$ cat config.mk
export PLATFORM = asap7
export DESIGN_NAME = video_sync_tracker
export DESIGN_NICKNAME = d
export VERILOG_FILES = /design/src/rtl/video_sync_tracker.sv
export SDC_FILE = /design/constraint.sdc
export NUM_CORES = 1
export LEC_CHECK = 0
export ABC_CLOCK_PERIOD_IN_PS = 437
export BUFFER_PORTS_ARGS = -buffer_cell BUFx3_ASAP7_75t_R
export CORE_ASPECT_RATIO = 0.9
export CORE_MARGIN = 2
export CORE_UTILIZATION = 45
export CORNER = TC
export DETAILED_ROUTE_END_ITERATION = 12
export PLACE_DENSITY = 0.66
export SLEW_MARGIN = 20
export SYNTH_ARGS = -nofsm -noshare
export SYNTH_HDL_FRONTEND = slang
export SYNTH_SLANG_ARGS = --single-unit
$ cat constraint.sdc
# times in ps, capacitances in fF
create_clock -name clk -period 437 [get_ports clk]
set_input_delay 65.55 -clock clk [delete_from_list [all_inputs] [get_ports clk]]
set_output_delay 65.55 -clock clk [all_outputs]
set_load 0.5 [all_outputs]
$ cat src/rtl/video_sync_tracker.sv
// video_sync_tracker: recovers scan position from an active-low hsync/vsync pair.
// Measures line length and frame height over one full frame, locks when the frame
// is consistent, then regenerates h_pos/v_pos one cycle behind the source and flags
// any departure from the locked geometry with a single-cycle sync_error pulse.
module video_sync_tracker #(
  parameter int unsigned HCOUNT_WIDTH = 10,
  parameter int unsigned VCOUNT_WIDTH = 10,
  parameter int unsigned H_MIN        = 16,
  parameter int unsigned V_MIN        = 4
) (
  input  logic                    clk,
  input  logic                    _reset,
  input  logic                    hsync,
  input  logic                    vsync,
  output logic [HCOUNT_WIDTH-1:0] h_pos,
  output logic [VCOUNT_WIDTH-1:0] v_pos,
  output logic                    locked,
  output logic [HCOUNT_WIDTH-1:0] h_max,
  output logic [VCOUNT_WIDTH-1:0] v_max,
  output logic                    sync_error
);

  localparam logic [HCOUNT_WIDTH-1:0] HMin = HCOUNT_WIDTH'(H_MIN);
  localparam logic [VCOUNT_WIDTH-1:0] VMin = VCOUNT_WIDTH'(V_MIN);

  typedef enum logic [1:0] {
    StSearch,
    StMeasure,
    StLocked
  } state_e;

  state_e                  state_q, state_d;
  logic                    hs_q, vs_q;
  logic [HCOUNT_WIDTH-1:0] h_pos_q, h_pos_d;
  logic [VCOUNT_WIDTH-1:0] v_pos_q, v_pos_d;
  logic [HCOUNT_WIDTH-1:0] h_meas_q, h_meas_d;
  logic                    meas_valid_q, meas_valid_d;
  logic                    mismatch_q, mismatch_d;
  logic [HCOUNT_WIDTH-1:0] h_max_q, h_max_d;
  logic [VCOUNT_WIDTH-1:0] v_max_q, v_max_d;
  logic                    sync_error_q, sync_error_d;

  // Edge detection and derived events, all combinational on the live inputs.
  logic                    hs_fall, vs_fall, frame_ev, vs_only;
  logic                    h_sat, v_sat, h_overrun;
  logic                    line_bad, frame_ok, lock_err;
  logic [HCOUNT_WIDTH-1:0] frame_h;

  assign hs_fall  = ~hsync & hs_q;
  assign vs_fall  = ~vsync & vs_q;
  assign frame_ev = hs_fall & vs_fall;
  // A vsync edge not aligned with an hsync edge is a framing violation.
  assign vs_only  = vs_fall & ~hs_fall;
  assign h_sat    = &h_pos_q;
  assign v_sat    = &v_pos_q;
  // Saturation only counts when no hsync edge clears the counter this cycle.
  assign h_overrun = h_sat & ~hs_fall;

  // Length of the line ending now disagrees with the first measured line.
  assign line_bad = meas_valid_q & (h_pos_q != h_meas_q);
  // Line length for this frame; if nothing was stored yet, the ending line is it.
  assign frame_h  = meas_valid_q ? h_meas_q : h_pos_q;
  assign frame_ok = ~mismatch_q & ~line_bad & (frame_h >= HMin) & (v_pos_q >= VMin);

  // Any departure from the locked geometry; the second term catches a missing hsync
  // on the cycle the counter would step past h_max.
  assign lock_err = (hs_fall & (h_pos_q != h_max_q))
                  | (~hs_fall & (h_pos_q == h_max_q))
                  | (frame_ev & (v_pos_q != v_max_q))
                  | (hs_fall & ~vs_fall & (v_pos_q == v_max_q))
                  | vs_only;

  // Sync edge history; reset high so a low level at release reads as an edge.
  always_ff @(posedge clk or negedge _reset) begin
    if (!_reset) begin
      hs_q <= 1'b1;
      vs_q <= 1'b1;
    end else begin
      hs_q <= hsync;
      vs_q <= vsync;
    end
  end

  // Scan position counters run in every state and saturate instead of wrapping.
  always_comb begin
    h_pos_d = h_pos_q;
    v_pos_d = v_pos_q;
    if (hs_fall) begin
      h_pos_d = '0;
    end else if (!h_sat) begin
      h_pos_d = h_pos_q + HCOUNT_WIDTH'(1);
    end
    if (frame_ev) begin
      v_pos_d = '0;
    end else if (hs_fall && !v_sat) begin
      v_pos_d = v_pos_q + VCOUNT_WIDTH'(1);
    end
  end

  // Position counter registers.
  always_ff @(posedge clk or negedge _reset) begin
    if (!_reset) begin
      h_pos_q <= '0;
      v_pos_q <= '0;
    end else begin
      h_pos_q <= h_pos_d;
      v_pos_q <= v_pos_d;
    end
  end

  // Lock FSM next-state: search for a frame start, measure one frame, then track.
  always_comb begin
    state_d      = state_q;
    h_meas_d     = h_meas_q;
    meas_valid_d = meas_valid_q;
    mismatch_d   = mismatch_q;
    h_max_d      = h_max_q;
    v_max_d      = v_max_q;
    sync_error_d = 1'b0;

    unique case (state_q)
      StSearch: begin
        if (frame_ev) begin
          state_d      = StMeasure;
          meas_valid_d = 1'b0;
          mismatch_d   = 1'b0;
        end
      end

      StMeasure: begin
        if (vs_only || h_overrun) begin
          state_d = StSearch;
        end else if (frame_ev) begin
          if (frame_ok) begin
            h_max_d = frame_h;
            v_max_d = v_pos_q;
            state_d = StLocked;
          end else begin
            // Bad frame: this event becomes the start of the next measurement.
            meas_valid_d = 1'b0;
            mismatch_d   = 1'b0;
          end
        end else if (hs_fall) begin
          if (!meas_valid_q) begin
            h_meas_d     = h_pos_q;
            meas_valid_d = 1'b1;
          end else if (line_bad) begin
            mismatch_d = 1'b1;
          end
        end
      end

      StLocked: begin
        if (lock_err) begin
          state_d      = StSearch;
          sync_error_d = 1'b1;
        end
      end

      default: begin
        state_d = StSearch;
      end
    endcase
  end

  // Lock FSM state, measurement scratch and locked geometry registers.
  always_ff @(posedge clk or negedge _reset) begin
    if (!_reset) begin
      state_q      <= StSearch;
      h_meas_q     <= '0;
      meas_valid_q <= 1'b0;
      mismatch_q   <= 1'b0;
      h_max_q      <= '0;
      v_max_q      <= '0;
      sync_error_q <= 1'b0;
    end else begin
      state_q      <= state_d;
      h_meas_q     <= h_meas_d;
      meas_valid_q <= meas_valid_d;
      mismatch_q   <= mismatch_d;
      h_max_q      <= h_max_d;
      v_max_q      <= v_max_d;
      sync_error_q <= sync_error_d;
    end
  end

  assign h_pos      = h_pos_q;
  assign v_pos      = v_pos_q;
  assign locked     = (state_q == StLocked);
  assign h_max      = h_max_q;
  assign v_max      = v_max_q;
  assign sync_error = sync_error_q;

endmodule
==> results, run 1 <==
- Counting instances, the worst hold path has a depth of 1.
- The number of unique standard cell types used by synthesis is 35.
- The top cell types in the final layout, fill and taps aside, are 57 x DFFASRHQNx1, 57 x TIEHIx1, 50 x BUFx3.
- Summing internal, switching and leakage power gives 684 uW.
- The buffer count from post-CTS setup fixing is 0.
- After detailed routing, the M3 layer carries 481 um of wire.
- STA classifies the critical path startpoint as a register.
- The count of mapped cells out of synthesis is 341.
- After the first detailed-routing iteration, the DRC count stood at 135.
- The total via count after detailed routing is 3500.
- The area of the placeable core is 103 sq um.
- The port buffer count is 45.
- In the routed layout, each cell is associated on average with a via count of 6.78.
- TritonCTS built the clock tree.
- The kind of capture point of the worst setup path is a register.
- The total negative slack is 0 ps.
- The die is 13.9 um tall.
- After detailed routing, the average wire length per cell comes to 2.03 um.
- The number of CTS-inserted buffers is 9.
- Across the run, the number of max-cap violations was 0.
- Gates resized during post-CTS repair numbered 0.
- The effective utilization at floorplan is 47.3%.
- The type of the setup path with the least slack is reg -> reg.
- The worst slack on hold paths is 4.77 ps.
- The worst slew margin relative to its limit is 43.8%.
- The count of standard-cell rows is 35.
- The pre-antenna-repair detailed-routing pass consisted of 4 iterations.
- The final weighted congestion in routability-driven placement is 0.577.
- The layout cell share with drive strength beyond 1 is 37.2%.
- The worst-margin pin slew is 180 ps.
- After clock tree synthesis, the clock-pin slew on the worst setup and hold paths is 21 ps.
- The maximum clock frequency is 2730 MHz.
- The worst setup margin is 71.0 ps.
- Each instance of the synthesized netlist takes up on average 0.142 sq um.
- Dividing total power by cell area gives a power density of 11800 nW/um^2.
- The floorplan step defined a die boundary enclosing 207 sq um.
- The maximum net fanout on the critical path is 18.
- CTS built an H-tree with a depth of 3.
- The final layout contains routed wiring with a total length of 1.05 mm.
- The number of clock sinks is 57.
- No sink is reached through more buffers than the 2 on the longest clock path.
- Of all flip-flops after synthesis, the portion carrying an async set or reset was 100%.
- At the later pin of the worst-skew pair, clock insertion delay measures 62 ps.
- The worst min-delay path startpoint is vsync.
- Setup violations remaining at the end of the flow were counted as 0.
- On the final layout, the worst clock skew is 4.37 ps.
- The path class of the tightest hold or removal check is in -> reg.
- The share of the cycle needed by the critical path after routing is 83.7%.
- The number of top-level pins is 46.
- The startpoint of the worst setup timing path is h_pos[4].
- The number of cells on the worst reg-to-reg path is 7.
- Setup repair after global routing left no endpoint under its margin.
- The max-slew violation total from the final report is 0.
- The data required time of the worst path is 480 ps.
- The number of synthesis warnings is 1.
- The most used flip-flop cell after synthesis is DFFASRHQNx1.
- The root buffer selected by CTS is BUFx4.
- The DRC violations left is 0.
- The leakage power is 0.0451 uW.
- In this run the critical register-to-register path is launched from h_pos[4].
- The data arrival time of the worst path is 409 ps.
- The pin count of the biggest net entering global routing is 58.
- The remaining global-route overflow is 0.
- The number of global-route vias before repair is 3085.
- The wire length the detailed router placed on M2 is 435 um.
- The post-synthesis sequential area ratio is 44.5%.
- The M4 wire length is 99 um.
- In this run, synthesis produced a sequential element count of 57.
- The end-of-flow core utilization is 56.5%.
- For this run, the total global-route usage over all layers was measured as 6.13%.
- The net count of the finished layout is 445.
- The area growth from synthesis to final layout is 19.4%.
- The post-layout minimum cycle time is 366 ps.
- After synthesis, the cell types taking the most area are DFFASRHQNx1 44%, OA21x2 7.4%, AO21x1 5.4%.
- The largest voltage drop on the vdd net is 3990 uV.
- The detail route stage leaves a number of antenna-violating nets equal to 0.
- The flow ran to the end, and the final reports show no timing, DRC or antenna violations.
- The global-route wire length before repair is 1.66 mm.
- After synthesis the cells add up to 48.6 sq um.
- The die is 15.0 um wide.
- The top-area cell type share of the netlist area is 44.5%.
- The count of inserted antenna diode cells is 0.
- The number of failing hold endpoints at the final stage is 0.
- The post-detailed-placement half-perimeter wirelength is 796 um.
- The number of hold-repair buffers added at the cts stage is 0.
- Summed over all instances, the cell type with the most area after synthesis is DFFASRHQNx1.
- OpenSTA, run right after detailed placement, puts the worst setup slack at 79.4 ps.
## per-stage QoR
step           cell area (sq um)  instances
6_report                    58.0        516
4_1_cts                     58.0        516
2_1_floorplan               51.0        397
3_5_place_dp                55.9        500
3_3_place_gp                55.9        500
5_1_grt                     58.0        516
## per-layer routing
metal,share of wire (%),vias up,track usage (%)
M2,41,1962,15.6
M6,0,0,0
M7,0,-,0
M5,3.1,0,2.07
M3,46,229,10.8
M4,9.4,40,1.57
M1,-,1269,-
## state kept, by name, summed over array words and instances (netlist names)
signal / cells
mismatch_q: 1
h_pos: 10
sync_error: 1
hs_q: 1
v_pos: 10
meas_valid_q: 1
state_q: 2
v_max: 10
vs_q: 1
h_meas_q: 10
h_max: 10
## logic make-up after synthesis
group / Yosys count / share of synthesized area, %
simple gates: 98 / 19.1
other cells: 1 / 0.0901
compound gates: 89 / 18.8
flops: 57 / 44.5
xor+xnor: 30 / 9.97
buf+inv: 66 / 7.60
## synthesized netlist by cell type (all sizes together), types with 9 or more instances
cell type / count
AO21: 30
INV: 49
XOR2: 13
OR4: 11
OR2: 12
OA21: 35
OR3: 12
AND4: 9
AND2: 14
DFFASRHQN: 57
OAI21: 10
XNOR2: 17
BUF: 17
NAND2: 23
## report_power, final
part | switching (uW) | leakage [uW] | internal [uW]
Sequential | 61.9 | 0.00905 | 185
Combinational | 115 | 0.0334 | 178
Clock | 59.8 | 0.00272 | 84.5
## worst max-delay path, stage by stage, from the launching register on
cell and delay, ps:
DFFASRHQNx1 93, INVx1 30, AO22x1 31, OR4x1 40, OAI21x1 52, AND2x4 46, OA211x2 34, AO21x1 16
## worst paths after layout
kind	to	slack, ps
worst max register to register	h_max[9]	71
worst min-delay path	vs_q	5
max in group asynchronous	vs_q	326
min in group asynchronous	h_meas_q[7]	30
worst max-delay path	h_max[9]	71
worst min register to register	mismatch_q	59
## cell type report
cell class                      instances  area (sq um)
Sequential cell                        57          21.6
Clock inverter                          2         0.160
Multi-Input combinational cell        217          23.2
Timing Repair Buffer                   50          4.37
Fill cell                             574          44.6
Tie cell                               57          2.49
Tap cell                               70          2.04
Inverter                               49          2.16
Clock buffer                           14          1.91
Power figures use the tool's default switching activity.
==> inputs of run 2 (changes only) <==
- ABC_CLOCK_PERIOD_IN_PS: 437 -> 300
- PLACE_DENSITY: 0.66 -> 0.68
- clock period: 437 -> 300 ps (I/O delays scaled with it)
==> run 2 against run 1 <==
Net effect: the flow now finishes with violations (negative hold slack); clock-buffer cell count unchanged; routed wire length increased by 0.29%; highest routed layer unchanged; critical path type unchanged; utilization increased by 4.6 points; global-route usage about the same.
==> results, run 2 (same netlist as run 1, synthesis figures left out) <==
- The routed wire length per instance is 1.85 um.
- In this run the tightest slew margin relative to its limit is 55.7%.
- The leading cell type in the layout, fill and taps excluded is BUFx3.
- The largest single stage delay on the critical path is 76 ps.
- The die outline width is 15.0 um.
- Setup repair after global routing could not meet its margin everywhere.
- Summed over all nets, the half-perimeter wirelength after detailed placement is 843 um.
- The area of the placeable core is 103 sq um.
- The layout cell share with drive strength beyond 1 is 44.0%.
- Buffers inserted during clock tree synthesis total 9.
- The count of standard-cell rows is 35.
- The tightest min-delay check is of the in -> async type.
- The count of inserted antenna diode cells is 0.
- The max-slew violation total from the final report is 0.
- Data on the critical path is required at its endpoint by 353 ps.
- The critical path is of the reg -> reg type.
- The floorplan step set the die height to 13.9 um.
- The final critical path takes up 98.7% of the cycle.
- The area growth from synthesis to final layout is 29.2%.
- The number of vias per cell after detailed routing is 6.54.
- The overall fraction of global-route tracks in use is 6.17%.
- The family of cells with the greatest summed delay on the critical path is simple AND/OR/NAND/NOR gates.
- The number of clock sinks is 57.
- Global routing finished with a remaining overflow of 0.
- The worst setup path is launched from a register.
- The final weighted congestion in routability-driven placement is 0.583.
- The pin count of the biggest net entering global routing is 46.
- The die covers 207 sq um.
- The startpoint of the worst register-to-register path is h_pos[7].
- The H-tree depth is 3.
- The critical path depth is 8.
- The number of failing hold endpoints at the final stage is 1.
- For this run, design rule violations remaining after detail routing come to 0.
- At the pin with the least slew margin, the transition time is 142 ps.
- The pre-antenna-repair detailed-routing pass consisted of 3 iterations.
- Traced cell by cell, the critical path runs through XOR2x2 > OR4x1 > OR3x1 > OAI21x1 > BUFx4f > AND3x1 > OR3x1 > AOI21x1.
- The cell count of the worst reg-to-reg path is 8.
- The run finished, with violations left.
- The buffer and inverter count on the worst path is 1.
- The top cell types in the final layout, fill and taps aside, are 96 x BUFx3, 57 x DFFASRHQNx1, 57 x TIEHIx1.
- The clock-pin slew on the worst setup and hold paths is 21 ps.
- For this design the ratio of total power to cell area is 16600 nW/um^2.
- The number of max-cap violations is 0.
- The maximum net fanout on the critical path is 12.
- 46 I/O pins were placed.
- The routed design has 1.05 mm of wire.
- The checks that failed: negative hold slack.
- The worst flop-to-flop path endpoint is state_q[0].
- The first global-routing pass estimated 1.68 mm of wire.
- The residual antenna-violating net count after detailed routing is 0.
- The clock tree from TritonCTS is built.
- Hold timing on the final database bottoms out at a slack of -2.08 ps.
- The cell with the largest stage delay on the worst path is DFFASRHQNx1.
- The clock latency on the worst-skew pair is 61 ps.
- In this run the static leakage power is 0.0536 uW.
- The number of DRC violations after detailed-routing iteration 0 is 59.
- Data arrives at the worst endpoint at 349 ps.
- For this block, the via count after detailed routing is 3712.
- The root buffer selected by CTS is BUFx4.
- After routing, the total negative slack on setup checks comes to 0 ps.
- The worst setup skew after layout is 4.59 ps.
- The post-layout minimum cycle time is 296 ps.
- The net total in the final layout is 498.
- IR analysis of the VDD net gives a maximum drop of 5530 uV.
- The number of global-route vias before repair is 3301.
- Port buffering added 45 buffers.
- The kind of capture point of the worst setup path is a register.
- The effective utilization at floorplan is 47.3%.
- Counting along the longest clock path gives a buffer depth of 2.
- The setup check on the worst reg-to-reg path leaves a slack of 4 ps.
- The maximum clock frequency is 3380 MHz.
- Among the stages of the critical path, the cell type that occurs most often is OR3x1.
- The final setup violation count is 0.
[run 2: metrics by stage]
stage | utilization [%] | setup slack [ps] | power (uW) | cell area [sq um] | cells
floorplan | - | -17.9 | 695 | 51.0 | 397
global placement | 58.6 | 8.43 | 846 | 60.1 | 546
detailed placement | 58.6 | 4.59 | 849 | 60.1 | 546
CTS | 60.5 | 0.246 | 1030 | 62.1 | 563
global route | 61.2 | -2.44 | 1080 | 62.7 | 568
finish | 61.2 | 3.88 | 1040 | 62.7 | 568
[run 2: final cells by class]
type / count / area [sq um]
timing repair buffer: 103 / 9.21
sequential: 57 / 21.6
fill: 520 / 39.8
multi-input combinational: 217 / 23.4
clock inverter: 1 / 0.0729
inverter: 49 / 2.16
tie: 57 / 2.49
tap: 70 / 2.04
clock buffer: 14 / 1.75
[run 2: worst max-delay path by stage]
| stage | to | slack (ps) | startpoint |
|---|---|---|---|
| after floorplan | h_pos[2] | -18 | h_pos[2] |
| after global placement | state_q[1] | 8 | v_pos[3] |
| after detailed placement | state_q[0] | 5 | h_meas_q[6] |
| after CTS | state_q[0] | 0.2 | h_meas_q[6] |
| after global routing | h_max[1] | -2 | h_pos[7] |
| final | state_q[0] | 4 | h_pos[7] |
[run 2: metal layers]
metal	vias to the layer above	GRT usage [%]	share of wire (%)	wire [um]
M1	1373	-	-	-
M7	-	0	0	0
M4	43	1.33	7.7	81
M5	0	2.18	3.4	36
M3	211	11.3	45	479
M6	0	0	0	0
M2	2085	15.4	43	455
[run 2: timing repair]
item	CTS	global route
setup buffers	0	5
gates resized for setup	0	3
endpoints found under the setup margin	0	21
hold buffers	2	0
hold endpoints to repair	2	0
[run 2: where the power goes]
group	switching (uW)	internal (uW)
Combinational	216	312
Sequential	55.2	270
Clock	79.1	108
==> inputs of run 3 (changes only) <==
--- a/config.mk
+++ b/config.mk
@@ -8,3 +8,2 @@
 export ABC_CLOCK_PERIOD_IN_PS = 300
-export BUFFER_PORTS_ARGS = -buffer_cell BUFx3_ASAP7_75t_R
 export CORE_ASPECT_RATIO = 0.9
@@ -14,3 +13,3 @@
 export DETAILED_ROUTE_END_ITERATION = 12
-export PLACE_DENSITY = 0.68
+export DONT_BUFFER_PORTS = 1
 export SLEW_MARGIN = 20
--- a/constraint.sdc
+++ b/constraint.sdc
@@ -4,2 +4,2 @@
 set_output_delay 45 -clock clk [all_outputs]
-set_load 0.5 [all_outputs]
+set_load 5 [all_outputs]
==> run 3 against run 2 <==
Net effect: the flow finishes with violations (negative setup slack); register-to-register slack worse by 5 ps; sequential power rose by 2%; worst hold slack improved by 3.9 ps; die area is the same; sequential share of layout area increased by 0.98 points; first-iteration DRC count increased by 100%; clock-buffer cell count is 1 lower; global-route usage increased by 0.12 points; power rose by 5.1%; via count fell by 5.5%; cell count fell by 4.2%.
==> results, run 3 (same netlist as run 1, synthesis figures left out) <==
- In this run, the clock network consumes 17.9% of the power.
- The clock tree from TritonCTS is built.
- The effective utilization at floorplan is 47.3%.
- The die covers 207 sq um.
- The H-tree depth is 3.
- The die is 13.9 um tall.
- The maximum clock frequency is 3320 MHz.
- The number of vias per cell after detailed routing is 6.44.
- After clock tree synthesis, the clock-pin slew on the worst setup and hold paths is 22 ps.
- The root buffer cell chosen for the clock tree is BUFx4.
- The global-route wire length before repair is 1.67 mm.
- The worst slack on hold paths is 1.80 ps.
- The worst setup skew after layout is 4.51 ps.
- The longest clock path from root to sink contains 2 buffers.
- The number of failing hold endpoints at the final stage is 0.
- The kind of path behind the tightest hold check is in -> async.
- The max-slew violation total from the final report is 0.
- The leakage power is 0.0503 uW.
- The post-layout minimum cycle time is 301 ps.
- At the pin with the least slew margin, the transition time is 90.8 ps.
- Buffers inserted during clock tree synthesis total 9.
- The switching part of the total is 38.5%.
- The region available for standard cell placement spans 103 sq um.
- The total overflow left after global routing is 0.
- The analysis attributes to net switching a power of 421 uW.
- Power comes to 1090 uW.
- Leaving out fill and tap cells, the most frequent cells in the layout are 64 x BUFx3, 57 x DFFASRHQNx1, 57 x TIEHIx1.
- The layout cell share with drive strength beyond 1 is 42.8%.
- VDD sags by at most 6850 uV.
- OpenSTA, run right after detailed placement, puts the worst setup slack at -2.80 ps.
- The count of standard-cell rows is 35.
- The floorplan step set the die width to 15.0 um.
- The count of buffers added on input and output ports is 0.
- The final layout contains routed wiring with a total length of 1.08 mm.
- The wire length the detailed router placed on M2 is 471 um.
- The pin count of the biggest net entering global routing is 58.
- STA classifies the critical path endpoint as a register.
- The count of inserted antenna diode cells is 0.
- The clock latency on the worst-skew pair is 62 ps.
- The finished layout holds 544 standard cells, fillers aside.
- Dividing the final minimum period by the clock period gives 100%.
- The library cell used most frequently in the layout, excluding fill and tap cells, is BUFx3.
- The congestion estimate from routability-driven global placement came to 0.591.
- Once placement completed, the tool counted placed cells totaling 513.
- The post-detailed-placement half-perimeter wirelength is 833 um.
- The number of DRC violations after detailed-routing iteration 0 is 118.
- The number of global-route vias before repair was 3098.
- For this run, the post-layout net count is 473.
- Setup repair after global routing could not meet its margin everywhere.
- The data arrival time of the worst path is 345 ps.
- The M4 wire length is 98 um.
- The filler cells instantiated in the layout total 559.
- Setup slack on the critical path of the routed design comes to -1.09 ps.
- The total via count after detailed routing is 3506.
- The checks that failed: negative setup slack.
- The overall fraction of global-route tracks in use is 6.29%.
- The run finished, with violations left.
- STA classifies the critical path startpoint as a register.
- Before antenna repair, the detailed router went through 3 iterations.
- The power density over the cells is 17900 nW/um^2.
- Pin placement for this block handled 46 I/O pins.
- Setup violations remaining at the end of the flow were counted as 7.
- The data required time of the worst path is 344 ps.
- The share of total power dissipated in sequential elements is 30.2%.
- Counting every sink on the clock net gives 57.
- The routed design uses 474 um of M3 wire.
- The worst slew margin relative to its limit is 71.6%.
- The internal power is 673 uW.
- The maximum net fanout on the critical path is 12.
- Max-cap violations in this run came to 0.
- The residual antenna-violating net count after detailed routing is 0.
- The area growth from synthesis to final layout is 25.6%.
- The DRC violations left is 0.
- The routed wire length per instance is 1.99 um.
- The critical path is of the reg -> reg type.
- The proportion of power drawn by combinational gates is 51.9%.
## run 3: cell types whose count changed in the layout (fill, tap and decap cells not counted), moves of 2 or more
cell	delta
BUFx2	+4
BUFx6f	+2
INVx2	+8
BUFx3	-32
BUFx4f	-2
INVx1	-8
## run 3: layout make-up
type                    count  area (sq um)  share of cell area (%)
flip-flops and latches     57          21.6                    35.4
well taps                  70          2.04                    3.35
clock buffers              13          1.68                    2.75
clock inverters             3         0.233                   0.382
repair buffers             78          7.28                    11.9
tie cells                  57          2.49                    4.09
inverters                  49          2.27                    3.73
multi-input cells         217          23.4                    38.4
## run 3: power groups by stage
stage	clock, uW	combinational, uW	sequential [uW]
global placement	0	544	337
CTS	198	560	331
finish	196	568	331
floorplan	0	426	337
global route	206	591	337
detailed placement	0	545	338
## run 3: what timing repair did
action,CTS,global route
hold endpoints to repair,59,0
cloned,0,0
setup buffers,3,4
hold buffers,8,0
setup endpoints to repair,4,22
pin swaps,3,7
## run 3: worst max-delay path, stage by stage (launching register included)
cell and delay (ps):
DFFASRHQNx1 78, XOR2x2 35, OR4x1 33, OR3x1 30, OAI21x1 27, AND2x4 33, BUFx12f 22, OA21x2 22
## run 3: path summary, 6_finish.rpt
kind,from,endpoint,slack (ps),cells past startpoint
setup / recovery,h_pos[7],h_max[3],-1,7
hold / removal,_reset,h_pos[3],2,2
setup reg to reg,h_pos[7],h_max[3],-1,7
hold reg to reg,mismatch_q,mismatch_q,59,1
max in group asynchronous,_reset,vs_q,249,2
min in group clk,hsync,h_pos[9],12,2
## run 3: per-stage QoR
stage / setup TNS (ps) / area [sq um] / utilization (%)
final: -3.54 / 61.0 / 59.5
after global routing: -89.6 / 61.0 / 59.5
after CTS: 0 / 60.3 / 58.8
after detailed placement: -2.80 / 57.4 / 56.0
after global placement: -0.926 / 57.4 / 56.0
after floorplan: -82.1 / 51.1 / -
## run 3: per-layer routing
layer / GRT usage, % / vias to the layer above / share of wire (%)
M7: 0 / - / 0
M6: 0 / 0 / 0
M5: 1.54 / 0 / 3.3
M4: 2.76 / 40 / 9.1
M3: 10.9 / 173 / 44
M2: 15.7 / 1969 / 44
M1: - / 1324 / -
